`src/rtl/matrix_operand_loader_if.sv`:
```
// rtl/matrix_operand_loader_if.sv - element-pair input stream and matrix-pair output bundle
//
// Purpose: groups the input beat handshake and the output matrix handshake of
//          matrix_operand_loader so host, loader and multiplier share one bundle.
// Signals:
//   in_valid / in_ready  : beat handshake, host -> loader
//   a_elem / b_elem      : one element of A and B per beat (ELEM_W bits each)
//   out_valid / out_ready: matrix-pair handshake, loader -> multiplier
//   a_mat / b_mat        : N*N packed elements, row-major, element k at [k*ELEM_W +: ELEM_W]
// Modports:
//   master : host/multiplier view (drives in_* beat and out_ready)
//   slave  : loader view
interface matrix_operand_loader_if #(
    parameter int N      = 2,
    parameter int ELEM_W = 8
);
    logic                    in_valid;
    logic                    in_ready;
    logic [ELEM_W-1:0]       a_elem;
    logic [ELEM_W-1:0]       b_elem;
    logic                    out_valid;
    logic                    out_ready;
    logic [N*N*ELEM_W-1:0]   a_mat;
    logic [N*N*ELEM_W-1:0]   b_mat;

    modport master (
        output in_valid, a_elem, b_elem, out_ready,
        input  in_ready, out_valid, a_mat, b_mat
    );

    modport slave (
        input  in_valid, a_elem, b_elem, out_ready,
        output in_ready, out_valid, a_mat, b_mat
    );
endinterface

```
`src/rtl/matrix_operand_loader.sv`:
```
// rtl/matrix_operand_loader.sv - ping-pong assembler of NxN operand matrix pairs
//
// Purpose: accepts one (A, B) element pair per beat, fills one of two slots in
//          row-major order, and presents each completed pair to the multiplier
//          while the other slot is being refilled.
// Ports:
//   clk      : system clock, rising edge
//   rst_n    : asynchronous active-low reset
//   ena      : enable for the input side; output side runs regardless
//   clr      : synchronous clear of slots, counter, pointers and overflow
//   bus      : matrix_operand_loader_if.slave (beat input, matrix-pair output)
//   elem_idx : element index the next accepted beat writes
//   overflow : sticky, a beat was offered with ena high while both slots were full
module matrix_operand_loader #(
    parameter int N      = 2,
    parameter int ELEM_W = 8
) (
    input  logic                      clk,
    input  logic                      rst_n,
    input  logic                      ena,
    input  logic                      clr,
    matrix_operand_loader_if.slave    bus,
    output logic [$clog2(N*N)-1:0]    elem_idx,
    output logic                      overflow
);
    localparam int DEPTH = N * N;
    localparam int MAT_W = DEPTH * ELEM_W;
    localparam int IDX_W = $clog2(DEPTH);

    logic [MAT_W-1:0] a_slot_q [2];
    logic [MAT_W-1:0] a_slot_d [2];
    logic [MAT_W-1:0] b_slot_q [2];
    logic [MAT_W-1:0] b_slot_d [2];
    logic [1:0]       full_q, full_d;
    logic             wr_ptr_q, wr_ptr_d;
    logic             rd_ptr_q, rd_ptr_d;
    logic [IDX_W-1:0] elem_idx_q, elem_idx_d;
    logic             overflow_q, overflow_d;

    logic in_ready;
    logic out_valid;
    logic accept;
    logic consume;
    logic last_elem;

    // Handshake outputs depend only on registers plus ena/clr, never on
    // in_valid or out_ready.
    assign in_ready  = ena && !full_q[wr_ptr_q] && !clr;
    assign out_valid = full_q[rd_ptr_q];
    assign accept    = bus.in_valid && in_ready;
    assign consume   = out_valid && bus.out_ready;
    assign last_elem = (elem_idx_q == IDX_W'(DEPTH - 1));

    always_comb begin
        a_slot_d   = a_slot_q;
        b_slot_d   = b_slot_q;
        full_d     = full_q;
        wr_ptr_d   = wr_ptr_q;
        rd_ptr_d   = rd_ptr_q;
        elem_idx_d = elem_idx_q;
        overflow_d = overflow_q;

        if (clr) begin
            // Slot data is left stale; only the bookkeeping is cleared.
            full_d     = '0;
            wr_ptr_d   = 1'b0;
            rd_ptr_d   = 1'b0;
            elem_idx_d = '0;
            overflow_d = 1'b0;
        end else begin
            if (accept) begin
                for (int k = 0; k < DEPTH; k++) begin
                    if (elem_idx_q == IDX_W'(k)) begin
                        a_slot_d[wr_ptr_q][k*ELEM_W +: ELEM_W] = bus.a_elem;
                        b_slot_d[wr_ptr_q][k*ELEM_W +: ELEM_W] = bus.b_elem;
                    end
                end
                if (last_elem) begin
                    elem_idx_d       = '0;
                    full_d[wr_ptr_q] = 1'b1;
                    wr_ptr_d         = ~wr_ptr_q;
                end else begin
                    elem_idx_d = elem_idx_q + IDX_W'(1);
                end
            end
            // A completing write targets the empty slot while consume clears the
            // full one, so both updates to full_d touch different bits.
            if (consume) begin
                full_d[rd_ptr_q] = 1'b0;
                rd_ptr_d         = ~rd_ptr_q;
            end
            if (bus.in_valid && ena && !in_ready) begin
                overflow_d = 1'b1;
            end
        end
    end

    always_ff @(posedge clk or negedge rst_n) begin
        if (!rst_n) begin
            for (int s = 0; s < 2; s++) begin
                a_slot_q[s] <= '0;
                b_slot_q[s] <= '0;
            end
            full_q     <= '0;
            wr_ptr_q   <= 1'b0;
            rd_ptr_q   <= 1'b0;
            elem_idx_q <= '0;
            overflow_q <= 1'b0;
        end else begin
            for (int s = 0; s < 2; s++) begin
                a_slot_q[s] <= a_slot_d[s];
                b_slot_q[s] <= b_slot_d[s];
            end
            full_q     <= full_d;
            wr_ptr_q   <= wr_ptr_d;
            rd_ptr_q   <= rd_ptr_d;
            elem_idx_q <= elem_idx_d;
            overflow_q <= overflow_d;
        end
    end

    assign bus.in_ready  = in_ready;
    assign bus.out_valid = out_valid;
    assign bus.a_mat     = a_slot_q[rd_ptr_q];
    assign bus.b_mat     = b_slot_q[rd_ptr_q];
    assign elem_idx      = elem_idx_q;
    assign overflow      = overflow_q;
endmodule

```
`src/flat_wrapper.sv`:
```
// flat-port wrapper written by rule: the top's interface ports become plain ports
module matrix_operand_loader_flat 
#(
    parameter int N      = 2,
    parameter int ELEM_W = 8
)
  (clk, rst_n, ena, clr, elem_idx, overflow, bus_in_valid, bus_a_elem, bus_b_elem, bus_out_ready, bus_in_ready, bus_out_valid, bus_a_mat, bus_b_mat);
  matrix_operand_loader_if #(.N(N), .ELEM_W(ELEM_W)) bus_i ();
  input  logic clk;
  input  logic rst_n;
  input  logic ena;
  input  logic clr;
  output logic [$clog2(N*N)-1:0] elem_idx;
  output logic overflow;
  input wire logic [$bits(bus_i.in_valid)-1:0] bus_in_valid;
  input wire logic [$bits(bus_i.a_elem)-1:0] bus_a_elem;
  input wire logic [$bits(bus_i.b_elem)-1:0] bus_b_elem;
  input wire logic [$bits(bus_i.out_ready)-1:0] bus_out_ready;
  output wire logic [$bits(bus_i.in_ready)-1:0] bus_in_ready;
  output wire logic [$bits(bus_i.out_valid)-1:0] bus_out_valid;
  output wire logic [$bits(bus_i.a_mat)-1:0] bus_a_mat;
  output wire logic [$bits(bus_i.b_mat)-1:0] bus_b_mat;
  assign bus_i.in_valid = bus_in_valid;
  assign bus_i.a_elem = bus_a_elem;
  assign bus_i.b_elem = bus_b_elem;
  assign bus_i.out_ready = bus_out_ready;
  assign bus_in_ready = bus_i.in_ready;
  assign bus_out_valid = bus_i.out_valid;
  assign bus_a_mat = bus_i.a_mat;
  assign bus_b_mat = bus_i.b_mat;
  matrix_operand_loader #(.N(N), .ELEM_W(ELEM_W)) u_core (.clk(clk), .rst_n(rst_n), .ena(ena), .clr(clr), .bus(bus_i), .elem_idx(elem_idx), .overflow(overflow));
endmodule
```
`config.mk`:
```
export PLATFORM = ihp-sg13g2
export DESIGN_NAME = matrix_operand_loader_flat
export DESIGN_NICKNAME = d
export VERILOG_FILES = /design/src/rtl/matrix_operand_loader_if.sv /design/src/rtl/matrix_operand_loader.sv /design/src/flat_wrapper.sv
export SDC_FILE = /design/constraint.sdc
export NUM_CORES = 1
export LEC_CHECK = 0
export ABC_CLOCK_PERIOD_IN_PS = 2000
export BUFFER_PORTS_ARGS = -buffer_cell sg13g2_buf_1
export CAP_MARGIN = 10
export CORE_MARGIN = 30
export CORE_UTILIZATION = 30
export CTS_BUF_LIST = sg13g2_buf_2 sg13g2_buf_4 sg13g2_buf_8
export CTS_CLUSTER_SIZE = 6
export DETAILED_ROUTE_END_ITERATION = 12
export HOLD_SLACK_MARGIN = 0.02
export PLACE_DENSITY = 0.5
export SETUP_SLACK_MARGIN = 0.05
export SYNTH_ARGS = -nofsm -noshare
export SYNTH_HDL_FRONTEND = slang
export SYNTH_SLANG_ARGS = --single-unit
```
`constraint.sdc`:
```
create_clock -name clk -period 2 [get_ports clk]
set_input_delay 0.4 -clock clk [delete_from_list [all_inputs] [get_ports clk]]
set_output_delay 0.4 -clock clk [all_outputs]
set_load 0.02 [all_outputs]
```
Yosys cells after proc, flatten, opt, wreduce, memory -nomap -nowiden:

Index checks and enable logic that the tools add are counted.

* $add $sub $neg: 1
* $lt $le $gt $ge: 7
* equal/unequal tests: 3
* mux-type cells: 65
* bitwise operators: 8
* reductions and logical operators: 19

Operators by type and width (number)
* 2-to-1 mux 64 bit: 20
* bitwise mux 64 bit: 8
* 2-to-1 mux 32 bit: 7
* demux 32 bit (select 1 bit): 4
* 2-to-1 mux 24 bit: 1
* 2-to-1 mux 16 bit: 1
* 2-to-1 mux 2 bit: 8
* 2-to-1 mux 1 bit: 13
* logical AND 1 bit: 9
* 2-to-1 mux 8 bit: 1
* nonzero test 2 bit: 4
* == test 2 bit (second input constant): 2
* greater-or-equal comparator 2 bit (second input constant): 2
* less-than comparator 1 x 2 -> 1 bit (second input constant): 2
* inverter 1 -> 2 bit: 2
* AND reduction 2 bit: 2
* zero test 1 bit: 3
* inverter 1 bit: 3
* adder 2 x 1 -> 2 bit (second input constant): 1
* AND 2 bit: 1
* demux 1 bit (select 1 bit): 2
* == test 2 x 1 -> 1 bit (second input constant): 1
* greater-or-equal comparator 1 bit (second input constant): 2
* zero test 2 bit: 1
* 3 further kinds: 3

* register bits: 135
* input port bits: 22
* output and inout port bits: 69
* word-level logic and storage cells: 112

Logic depth before layout (Yosys ltp):

Gate-level depths: netlist (run 1).

* depth in word-level cells: 19
* mapped depth: 6

Worst setup path after synthesis (run 1):

Ideal clock, no wire load.

* path kind: input-to-reg
* from: input bus_in_valid
* to: register u_core.a_slot_q[10] in the netlist's numbering
* library setup time: 122 ps
* arrival time: 1095 ps
* required time: 1878 ps
* slack: 783 ps
* cell stages on the path: 5
* buffers on the path: 2
* cell sequence: nand3_1 -> nor4_2 -> buf_8 -> buf_16 -> mux2_1

* cells in the longest elaborated chain, start to end: 2

Ends and longest elaborated chain
* start: declaration: line flat_wrapper.sv:15 `input wire logic [$bits(bus_i.in_valid)-1:0] bus_in_valid;`
* logical AND 1 bit: line matrix_operand_loader.sv:50 `assign accept = bus.in_valid && in_ready;`
* AND reduction 2 bit (no source line)
* end signal: indexed assignment: line matrix_operand_loader.sv:111 `a_slot_q[s] <= a_slot_d[s];`
* end: declaration: line matrix_operand_loader.sv:30 `logic [MAT_W-1:0] a_slot_q [2];`

Every way passes these cells.
A chain may end at the register's enable or synchronous reset.

Worst setup path after layout (run 1):

* from: register u_core.rd_ptr_q
* to: output bus_b_mat[24]

* cells in the longest elaborated chain, start to end: 4

Ends and longest elaborated chain
* start: declaration: line matrix_operand_loader.sv:36 `logic rd_ptr_q, rd_ptr_d;`
* start signal: assignment: line matrix_operand_loader.sv:116 `rd_ptr_q <= rd_ptr_d;`
* inverter 1 -> 2 bit (implied by the code): line matrix_operand_loader.sv:125 `assign bus.b_mat = b_slot_q[rd_ptr_q];`
* 2-to-1 mux 32 bit (implied by the code) (3 in a row): line matrix_operand_loader.sv:125
* end: declaration: line flat_wrapper.sv:22 `output wire logic [$bits(bus_i.b_mat)-1:0] bus_b_mat;`

Every way passes these cells. The select of a mux whose other input is x is not followed.

==> results.sh, run 1 <==
export IMPL_required_ns=1.60
export IMPL_p_clk_share_pct=36.2
export IMPL_grt_pass1_vias=4167
export IMPL_start_kind="flip-flop"
export IMPL_cts_buffers=49
export IMPL_gp_congestion=0.532
export IMPL_synth_ff_type="dfrbpq_1"
export IMPL_dr_pass1_iters=4
export IMPL_status="complete, but fails checks"
export IMPL_cts_buffer_depth=3
export IMPL_synth_warnings=1
export IMPL_max_slew_margin_pct=85.1
export IMPL_insertedDiodeCount=0
export IMPL_metal2_length_um=11300
export IMPL_end_kind="output port"
export IMPL_routedWlPerCell_um=40.0
export IMPL_cp_top_family="buffers and inverters"
export IMPL_overflow=0
export IMPL_finalSetupTns_ns=0
export IMPL_area_delta_synth_final_pct=16.0
export IMPL_grt_max_degree=17
export IMPL_cap_violations=0
export IMPL_tap_cell_count=0
export IMPL_cpPeakStageDelay_ns=0.29
export IMPL_fillers=2263
export IMPL_combPwrFrac_pct=9.0
export IMPL_synth_common_cells="190 x mux2_1, 135 x dfrbpq_1, 23 x buf_1, 9 x buf_4, 7 x buf_8"
export IMPL_synth_largest_area_cell="dfrbpq_1"
export IMPL_start_util_pct=30.6
export IMPL_netSwitchingPower_w=0.00133
export IMPL_fmax_ghz=0.571
export IMPL_drc=0
export IMPL_htreeDepth=5
export IMPL_final_nets=594
export IMPL_p_leak_nw=1540
export IMPL_tightest_slew_ns=0.374
export IMPL_synth_top_area_share_pct=59.5
export IMPL_cp_max_fo=7
export IMPL_grt_pass1_wl_um=33800
export IMPL_drive_above_1_share_pct=12.1
export IMPL_synthTopCellsByArea="dfrbpq_1 60%, mux2_1 31%, buf_1 1.5%, buf_8 1.5%, buf_4 1.2%"
export IMPL_p_seq_share_pct=54.8
export IMPL_report_final_slew_viol_count=0
export IMPL_cts_resized=0
export IMPL_hold_buffers=0
export IMPL_die_area_sq_um=63700
export IMPL_grt_usage_pct=4.81
export IMPL_peakVddDrop_mv=5.39
export IMPL_crit_slowest_cell="dfrbpq_1"
export IMPL_netlist_area_sq_um=11100
export IMPL_yosysSeqAreaShare_pct=59.5
export IMPL_drt_first_iter_violations=161
export IMPL_p_int_w=0.00608
export IMPL_swShare_pct=17.9
export IMPL_clk_pin_slew_worst_paths_ns=0.03
export IMPL_io_buffers=90
export IMPL_insertion_delay_ns=0.30
export IMPL_wirelength_um=23100
export IMPL_yosysMostFrequentCell="mux2_1"
export IMPL_hold_path_class="flip-flop to flip-flop"
export IMPL_metal3_length_um=11600
export IMPL_finalSetupViolCount=0
export IMPL_fin_area_sq_um=12900
export IMPL_rsz0062_at_grt="no"
export IMPL_num_io_pins=91
export IMPL_dpl_hpwl_um=17300
export IMPL_fin_crit_sh_pct=87.6
export IMPL_die_w_um=252
export IMPL_cts_tree="done"
export IMPL_synth_seq_cells=135
export IMPL_antenna_found_initial=0
export IMPL_path_cells="buf_1 > buf_1 > mux2_1 > buf_1"
export IMPL_num_rows=50
export IMPL_dr_wl_metal4_um=160
export IMPL_syn_num_nets=436
export IMPL_cts_setup_buffers=0
export IMPL_core_area_sq_um=36300
export IMPL_synth_distinct_cells=28
export IMPL_skew_ns=0.00452
export IMPL_min_period_ns=1.75
export IMPL_ant_nets=0
export IMPL_stdcell_count=577
export IMPL_hold_viol_final=0
export IMPL_violations="max-fanout violations"
export IMPL_cpMostUsedCell="buf_1"
export IMPL_total_power_w=0.00742
export IMPL_drv_fanout=1
export IMPL_cts_sinks=135
export IMPL_synth_cells=414
export IMPL_vias=3665
export IMPL_die_y_um=252
export IMPL_dpl_cell_count=521
export IMPL_viasPerCell=6.35
export IMPL_placed_cell_area_sq_um=11700
export IMPL_critPathArrivalTime_ns=1.35
export IMPL_crit_buf_inv=3
export IMPL_syn_area_per_cell_sq_um=26.8
export IMPL_worstSetupPathType="flip-flop to output port"
export IMPL_powerDensity_nw_per_um2=575
export IMPL_cts_root_buf="buf_8"
[per-stage QoR]
stage / setup slack [ns] / util (%) / hold slack [ns]
6_report: 0.248 / 35.5 / 0.295
5_1_grt: 0.125 / 35.5 / 0.315
4_1_cts: 0.191 / 35.5 / 0.281
3_5_place_dp: 0.376 / 32.2 / 0.296
3_3_place_gp: 0.407 / 32.2 / 0.283
2_1_floorplan: 0.783 / - / 0.299
[registers in the layout (all words and copies together), names as in the netlist]
signal,cells
u_core.rd_ptr_q,1
u_core.a_slot_q,64
u_core.overflow,1
u_core.wr_ptr_q,1
u_core.b_slot_q,64
u_core.full_q,2
u_core.elem_idx,2
[final timing paths]
kind / from / end / slack [ns] / cells past startpoint
max in group asynchronous: rst_n / u_core.a_slot_q[29] / 0.97 / 3
hold / removal: u_core.overflow / u_core.overflow / 0.30 / 2
min in group asynchronous: rst_n / u_core.b_slot_q[7] / 0.62 / 2
hold reg to reg: u_core.overflow / u_core.overflow / 0.30 / 2
setup / recovery: u_core.rd_ptr_q / bus_b_mat[24] / 0.25 / 4
setup reg to reg: u_core.elem_idx[0] / u_core.b_slot_q[13] / 0.62 / 4
[cells by family (layout without fill, tap and decap cells)]
| group | after synthesis | after routing | share of synthesized area, % |
|---|---|---|---|
| flops | 135 | 135 | 59.5 |
| compound gates | 7 | 7 | 0.572 |
| mux | 196 | 196 | 32.1 |
| simple gates | 28 | 28 | 2.68 |
| buf+inv | 48 | 211 | 5.10 |
[power by group through the flow]
stage	clock network [W]	registers (W)	logic, W
4_1_cts	0.00272	0.00407	0.000702
5_1_grt	0.00285	0.00408	0.000745
2_1_floorplan	0	0.00407	0.000432
3_5_place_dp	0	0.00409	0.000697
6_report	0.00268	0.00407	0.000666
3_3_place_gp	0	0.00409	0.000695
[cell type report]
| class | count | area (sq um) | area share [%] |
|---|---|---|---|
| Clock buffer | 49 | 1160 | 8.97 |
| Clock inverter | 7 | 38.1 | 0.296 |
| Multi-Input combinational cell | 231 | 3930 | 30.5 |
| Sequential cell | 135 | 6610 | 51.3 |
| Timing Repair Buffer | 151 | 1130 | 8.76 |
| Inverter | 4 | 21.8 | 0.169 |
[per-layer routing]
layer	vias up	track usage [%]	share of wire, %
Metal1	1904	-	-
Metal5	-	0	0
Metal4	0	0	0.69
Metal3	19	8.80	50
Metal2	1742	10.6	49
[cells in the final DEF (no fill, tap or decap), drive strengths merged]
master	instances
buf	200
mux2	196
dfrbpq	135
inv	11
nor3	6
nor2	5
nand4	4
a21oi	4
o21ai	3
nand2b	2
or2	2
nor4	2
and2	1
nand3	1
nand3b	1
nand2	1
nor2b	1
and4	1
and3	1
[worst register-to-register path, delay by kind of cell, from the launching register on]
kind	cells	stage delay, ns
mux	1	0.22
buf+inv	1	0.24
simple gates	2	0.56
flops	1	0.23
Power figures use the tool's default switching activity.
==> run 2: changes to the inputs <==
ABC_AREA = 1   (was not set)
PLACE_DENSITY = 0.49   (was 0.5)
==> run 2 against run 1 <==
The run still ends with max-fanout violations unresolved. First-iteration DRC count up 39%. Clock-buffer cell count unchanged. Clock skew about the same. Critical path depth unchanged. Non-clock buffer count up 52. Clock power about the same. Via count up 47%. Die area up 6.9%. Worst hold slack worse by 0.012 ns. Synthesized cell count up 72%. Largest power group unchanged.
==> results.sh, run 2 <==
export IMPL_p_clk_share_pct=36.0
export IMPL_num_io_pins=91
export IMPL_htreeDepth=5
export IMPL_grt_pass1_wl_um=42700
export IMPL_final_cell_mix="248 x nand2_1, 191 x buf_1, 135 x dfrbpq_1"
export IMPL_tap_cell_count=0
export IMPL_final_util_pct=35.0
export IMPL_finalSetupTns_ns=0
export IMPL_grt_pass1_vias=5868
export IMPL_wirelength_um=28400
export IMPL_start_util_pct=30.2
export IMPL_crit_start="u_core.rd_ptr_q"
export IMPL_holdPathEnd="u_core.a_slot_q[19]"
export IMPL_metal3_length_um=13800
export IMPL_cts_resized=0
export IMPL_netSwitchingPower_w=0.00146
export IMPL_clk_pin_slew_worst_paths_ns=0.03
export IMPL_tightest_slew_ns=0.355
export IMPL_ant_nets=0
export IMPL_num_rows=53
export IMPL_die_area_sq_um=68100
export IMPL_start_kind="flip-flop"
export IMPL_drv_fanout=1
export IMPL_die_w_um=261
export IMPL_synth_warnings=1
export IMPL_dpl_cell_count=838
export IMPL_min_period_ns=1.71
export IMPL_insertion_delay_ns=0.30
export IMPL_dpl_hpwl_um=21600
export IMPL_violations="max-fanout violations"
export IMPL_fin_ws_ns=0.293
export IMPL_p_int_w=0.00606
export IMPL_rsz0062_at_grt="no"
export IMPL_gp_congestion=0.514
export IMPL_yosysMostFrequentCell="nand2_1"
export IMPL_synth_top_area_share_pct=54.6
export IMPL_final_nets=911
export IMPL_status="complete, but fails checks"
export IMPL_core_area_sq_um=40200
export IMPL_cp_max_fo=8
export IMPL_skew_ns=0.00450
export IMPL_powerDensity_nw_per_um2=534
export IMPL_r2r_setup_slack_ns=0.61
export IMPL_critPathArrivalTime_ns=1.31
export IMPL_fmax_ghz=0.586
export IMPL_reg2regPathDepth=7
export IMPL_cts_tree="done"
export IMPL_cts_buffer_depth=3
export IMPL_yosysSeqAreaShare_pct=54.6
export IMPL_cts_root_buf="buf_8"
export IMPL_whs_path_depth=2
export IMPL_hold_path_class="flip-flop to flip-flop"
export IMPL_antenna_found_initial=0
export IMPL_reg_largest_list="u_core.a_slot_q x64, u_core.b_slot_q x64"
export IMPL_io_buffers=90
export IMPL_cts_sinks=135
export IMPL_syn_area_per_cell_sq_um=17.0
export IMPL_synth_ff_type="dfrbpq_1"
export IMPL_hold_viol_final=0
export IMPL_combPwrFrac_pct=9.8
export IMPL_synth_largest_area_cell="dfrbpq_1"
export IMPL_multi_input_area_sq_um=4600
export IMPL_crit_slowest_cell="buf_1"
export IMPL_drc=0
export IMPL_swShare_pct=19.4
export IMPL_netlist_area_sq_um=12100
export IMPL_dr_wl_metal4_um=632
export IMPL_stdcell_count=894
export IMPL_p_seq_share_pct=54.1
export IMPL_grt_usage_pct=5.54
export IMPL_peakVddDrop_mv=16.2
export IMPL_seq_area_sq_um=6610
export IMPL_viasPerCell=6.04
export IMPL_grt_max_degree=17
export IMPL_worstSetupPathType="flip-flop to output port"
export IMPL_cts_buffers=49
export IMPL_max_slew_margin_pct=85.8
export IMPL_report_final_slew_viol_count=0
export IMPL_overflow=0
export IMPL_drt_first_iter_violations=224
export IMPL_mostFrequentLayoutCell="nand2_1"
export IMPL_vias=5398
export IMPL_topRoutingLayerUsed="Metal4"
export IMPL_hold_buffers=0
export IMPL_end_kind="output port"
export IMPL_drive_above_1_share_pct=7.38
export IMPL_fillers=2643
export IMPL_metal2_length_um=14000
export IMPL_synth_distinct_cells=21
export IMPL_cpPeakStageDelay_ns=0.28
export IMPL_finalSetupViolCount=0
export IMPL_cap_violations=0
export IMPL_insertedDiodeCount=0
export IMPL_r2r_end="u_core.b_slot_q[35]"
export IMPL_synth_common_cells="248 x nand2_1, 135 x dfrbpq_1, 96 x nand4_1, 64 x mux2_1, 47 x buf_1"
export IMPL_routedWlPerCell_um=31.8
export IMPL_die_y_um=261
export IMPL_synth_cells=713
export IMPL_synthTopCellsByArea="dfrbpq_1 55%, nand2_1 15%, mux2_1 9.6%, nand4_1 8.6%, buf_1 2.8%"
export IMPL_dr_pass1_iters=4
export IMPL_cpMostUsedCell="buf_1"
export IMPL_p_leak_nw=1690
export IMPL_worstReg2RegStart="u_core.wr_ptr_q"
export IMPL_synth_seq_cells=135
export IMPL_area_delta_synth_final_pct=16.1
export IMPL_syn_num_nets=735
export IMPL_required_ns=1.60
export IMPL_worstHoldStart="u_core.a_slot_q[19]"
export IMPL_path_cells="buf_1 > buf_1 > mux2_1 > buf_1"
export IMPL_fin_crit_sh_pct=85.3
export IMPL_pre_cts_slack_ns=0.313
export IMPL_cts_setup_buffers=0
==> run 2: cell count changes after synthesis, sizes merged, moves of 2 or more <==
cell    delta
nand3     +24
nand2    +249
nand2b     -2
nor4       -2
nor2       +4
mux2     -132
nor3       -5
nand4     +92
buf       +34
o21ai     +17
inv       +23
==> run 2: worst max-delay path, delay by kind of cell (launching register included) <==
kind                   cells  cell delay, ns
buffers and inverters      3            0.60
multiplexers               1            0.24
flip-flops                 1            0.18
==> run 2: area by class of cell <==
class	instances	share of cell area [%]
multi-input combinational	473	32.7
inverter	27	1.06
timing repair buffer	203	10.8
sequential	135	47.0
clock buffer	49	8.21
clock inverter	7	0.271
==> run 2: logic make-up (layout without fill, tap and decap cells) <==
logic type             count (synthesis)  count (layout)  synth area share, %
AO/OA/AOI/OAI                         23              23                 1.72
XOR/XNOR                               1               1                0.120
buffers and inverters                105             286                 7.47
flip-flops                           135             135                 54.6
multiplexers                          64              64                 9.58
AND/OR/NAND/NOR                      385             385                 26.6
==> run 2: metal layers <==
layer | track usage [%] | up-vias
Metal5 | 0 | -
Metal4 | 0.0313 | 0
Metal3 | 9.70 | 73
Metal2 | 12.7 | 2459
Metal1 | - | 2866
==> run 2: how the worst max path moves through the flow <==
| stage | endpoint | slack [ns] | cells after the start |
|---|---|---|---|
| after floorplan | bus_a_mat[0] | 0.70 | 4 |
| after detailed placement | u_core.b_slot_q[35] | 0.31 | 10 |
| after global placement | u_core.b_slot_q[0] | 0.35 | 10 |
| after global routing | bus_b_mat[20] | 0.14 | 4 |
| final | bus_b_mat[20] | 0.29 | 4 |
| after CTS | bus_b_mat[20] | 0.22 | 4 |
==> run 2: power groups by stage <==
| stage | sequential [W] | combinational (W) | clock [W] |
|---|---|---|---|
| 5_1_grt | 0.00409 | 0.000838 | 0.00287 |
| 6_report | 0.00407 | 0.000739 | 0.00271 |
| 4_1_cts | 0.00407 | 0.000778 | 0.00274 |
| 2_1_floorplan | 0.00408 | 0.000462 | 0 |
| 3_3_place_gp | 0.00410 | 0.000773 | 0 |
| 3_5_place_dp | 0.00410 | 0.000771 | 0 |
==> run 2: per-stage QoR <==
stage	hold slack, ns	instance area, sq um	total power [W]
final	0.283	14100	0.00752
after global routing	0.296	14100	0.00780
after CTS	0.286	14100	0.00759
after detailed placement	0.278	12900	0.00487
after global placement	0.275	12900	0.00487
after floorplan	0.265	12100	0.00454
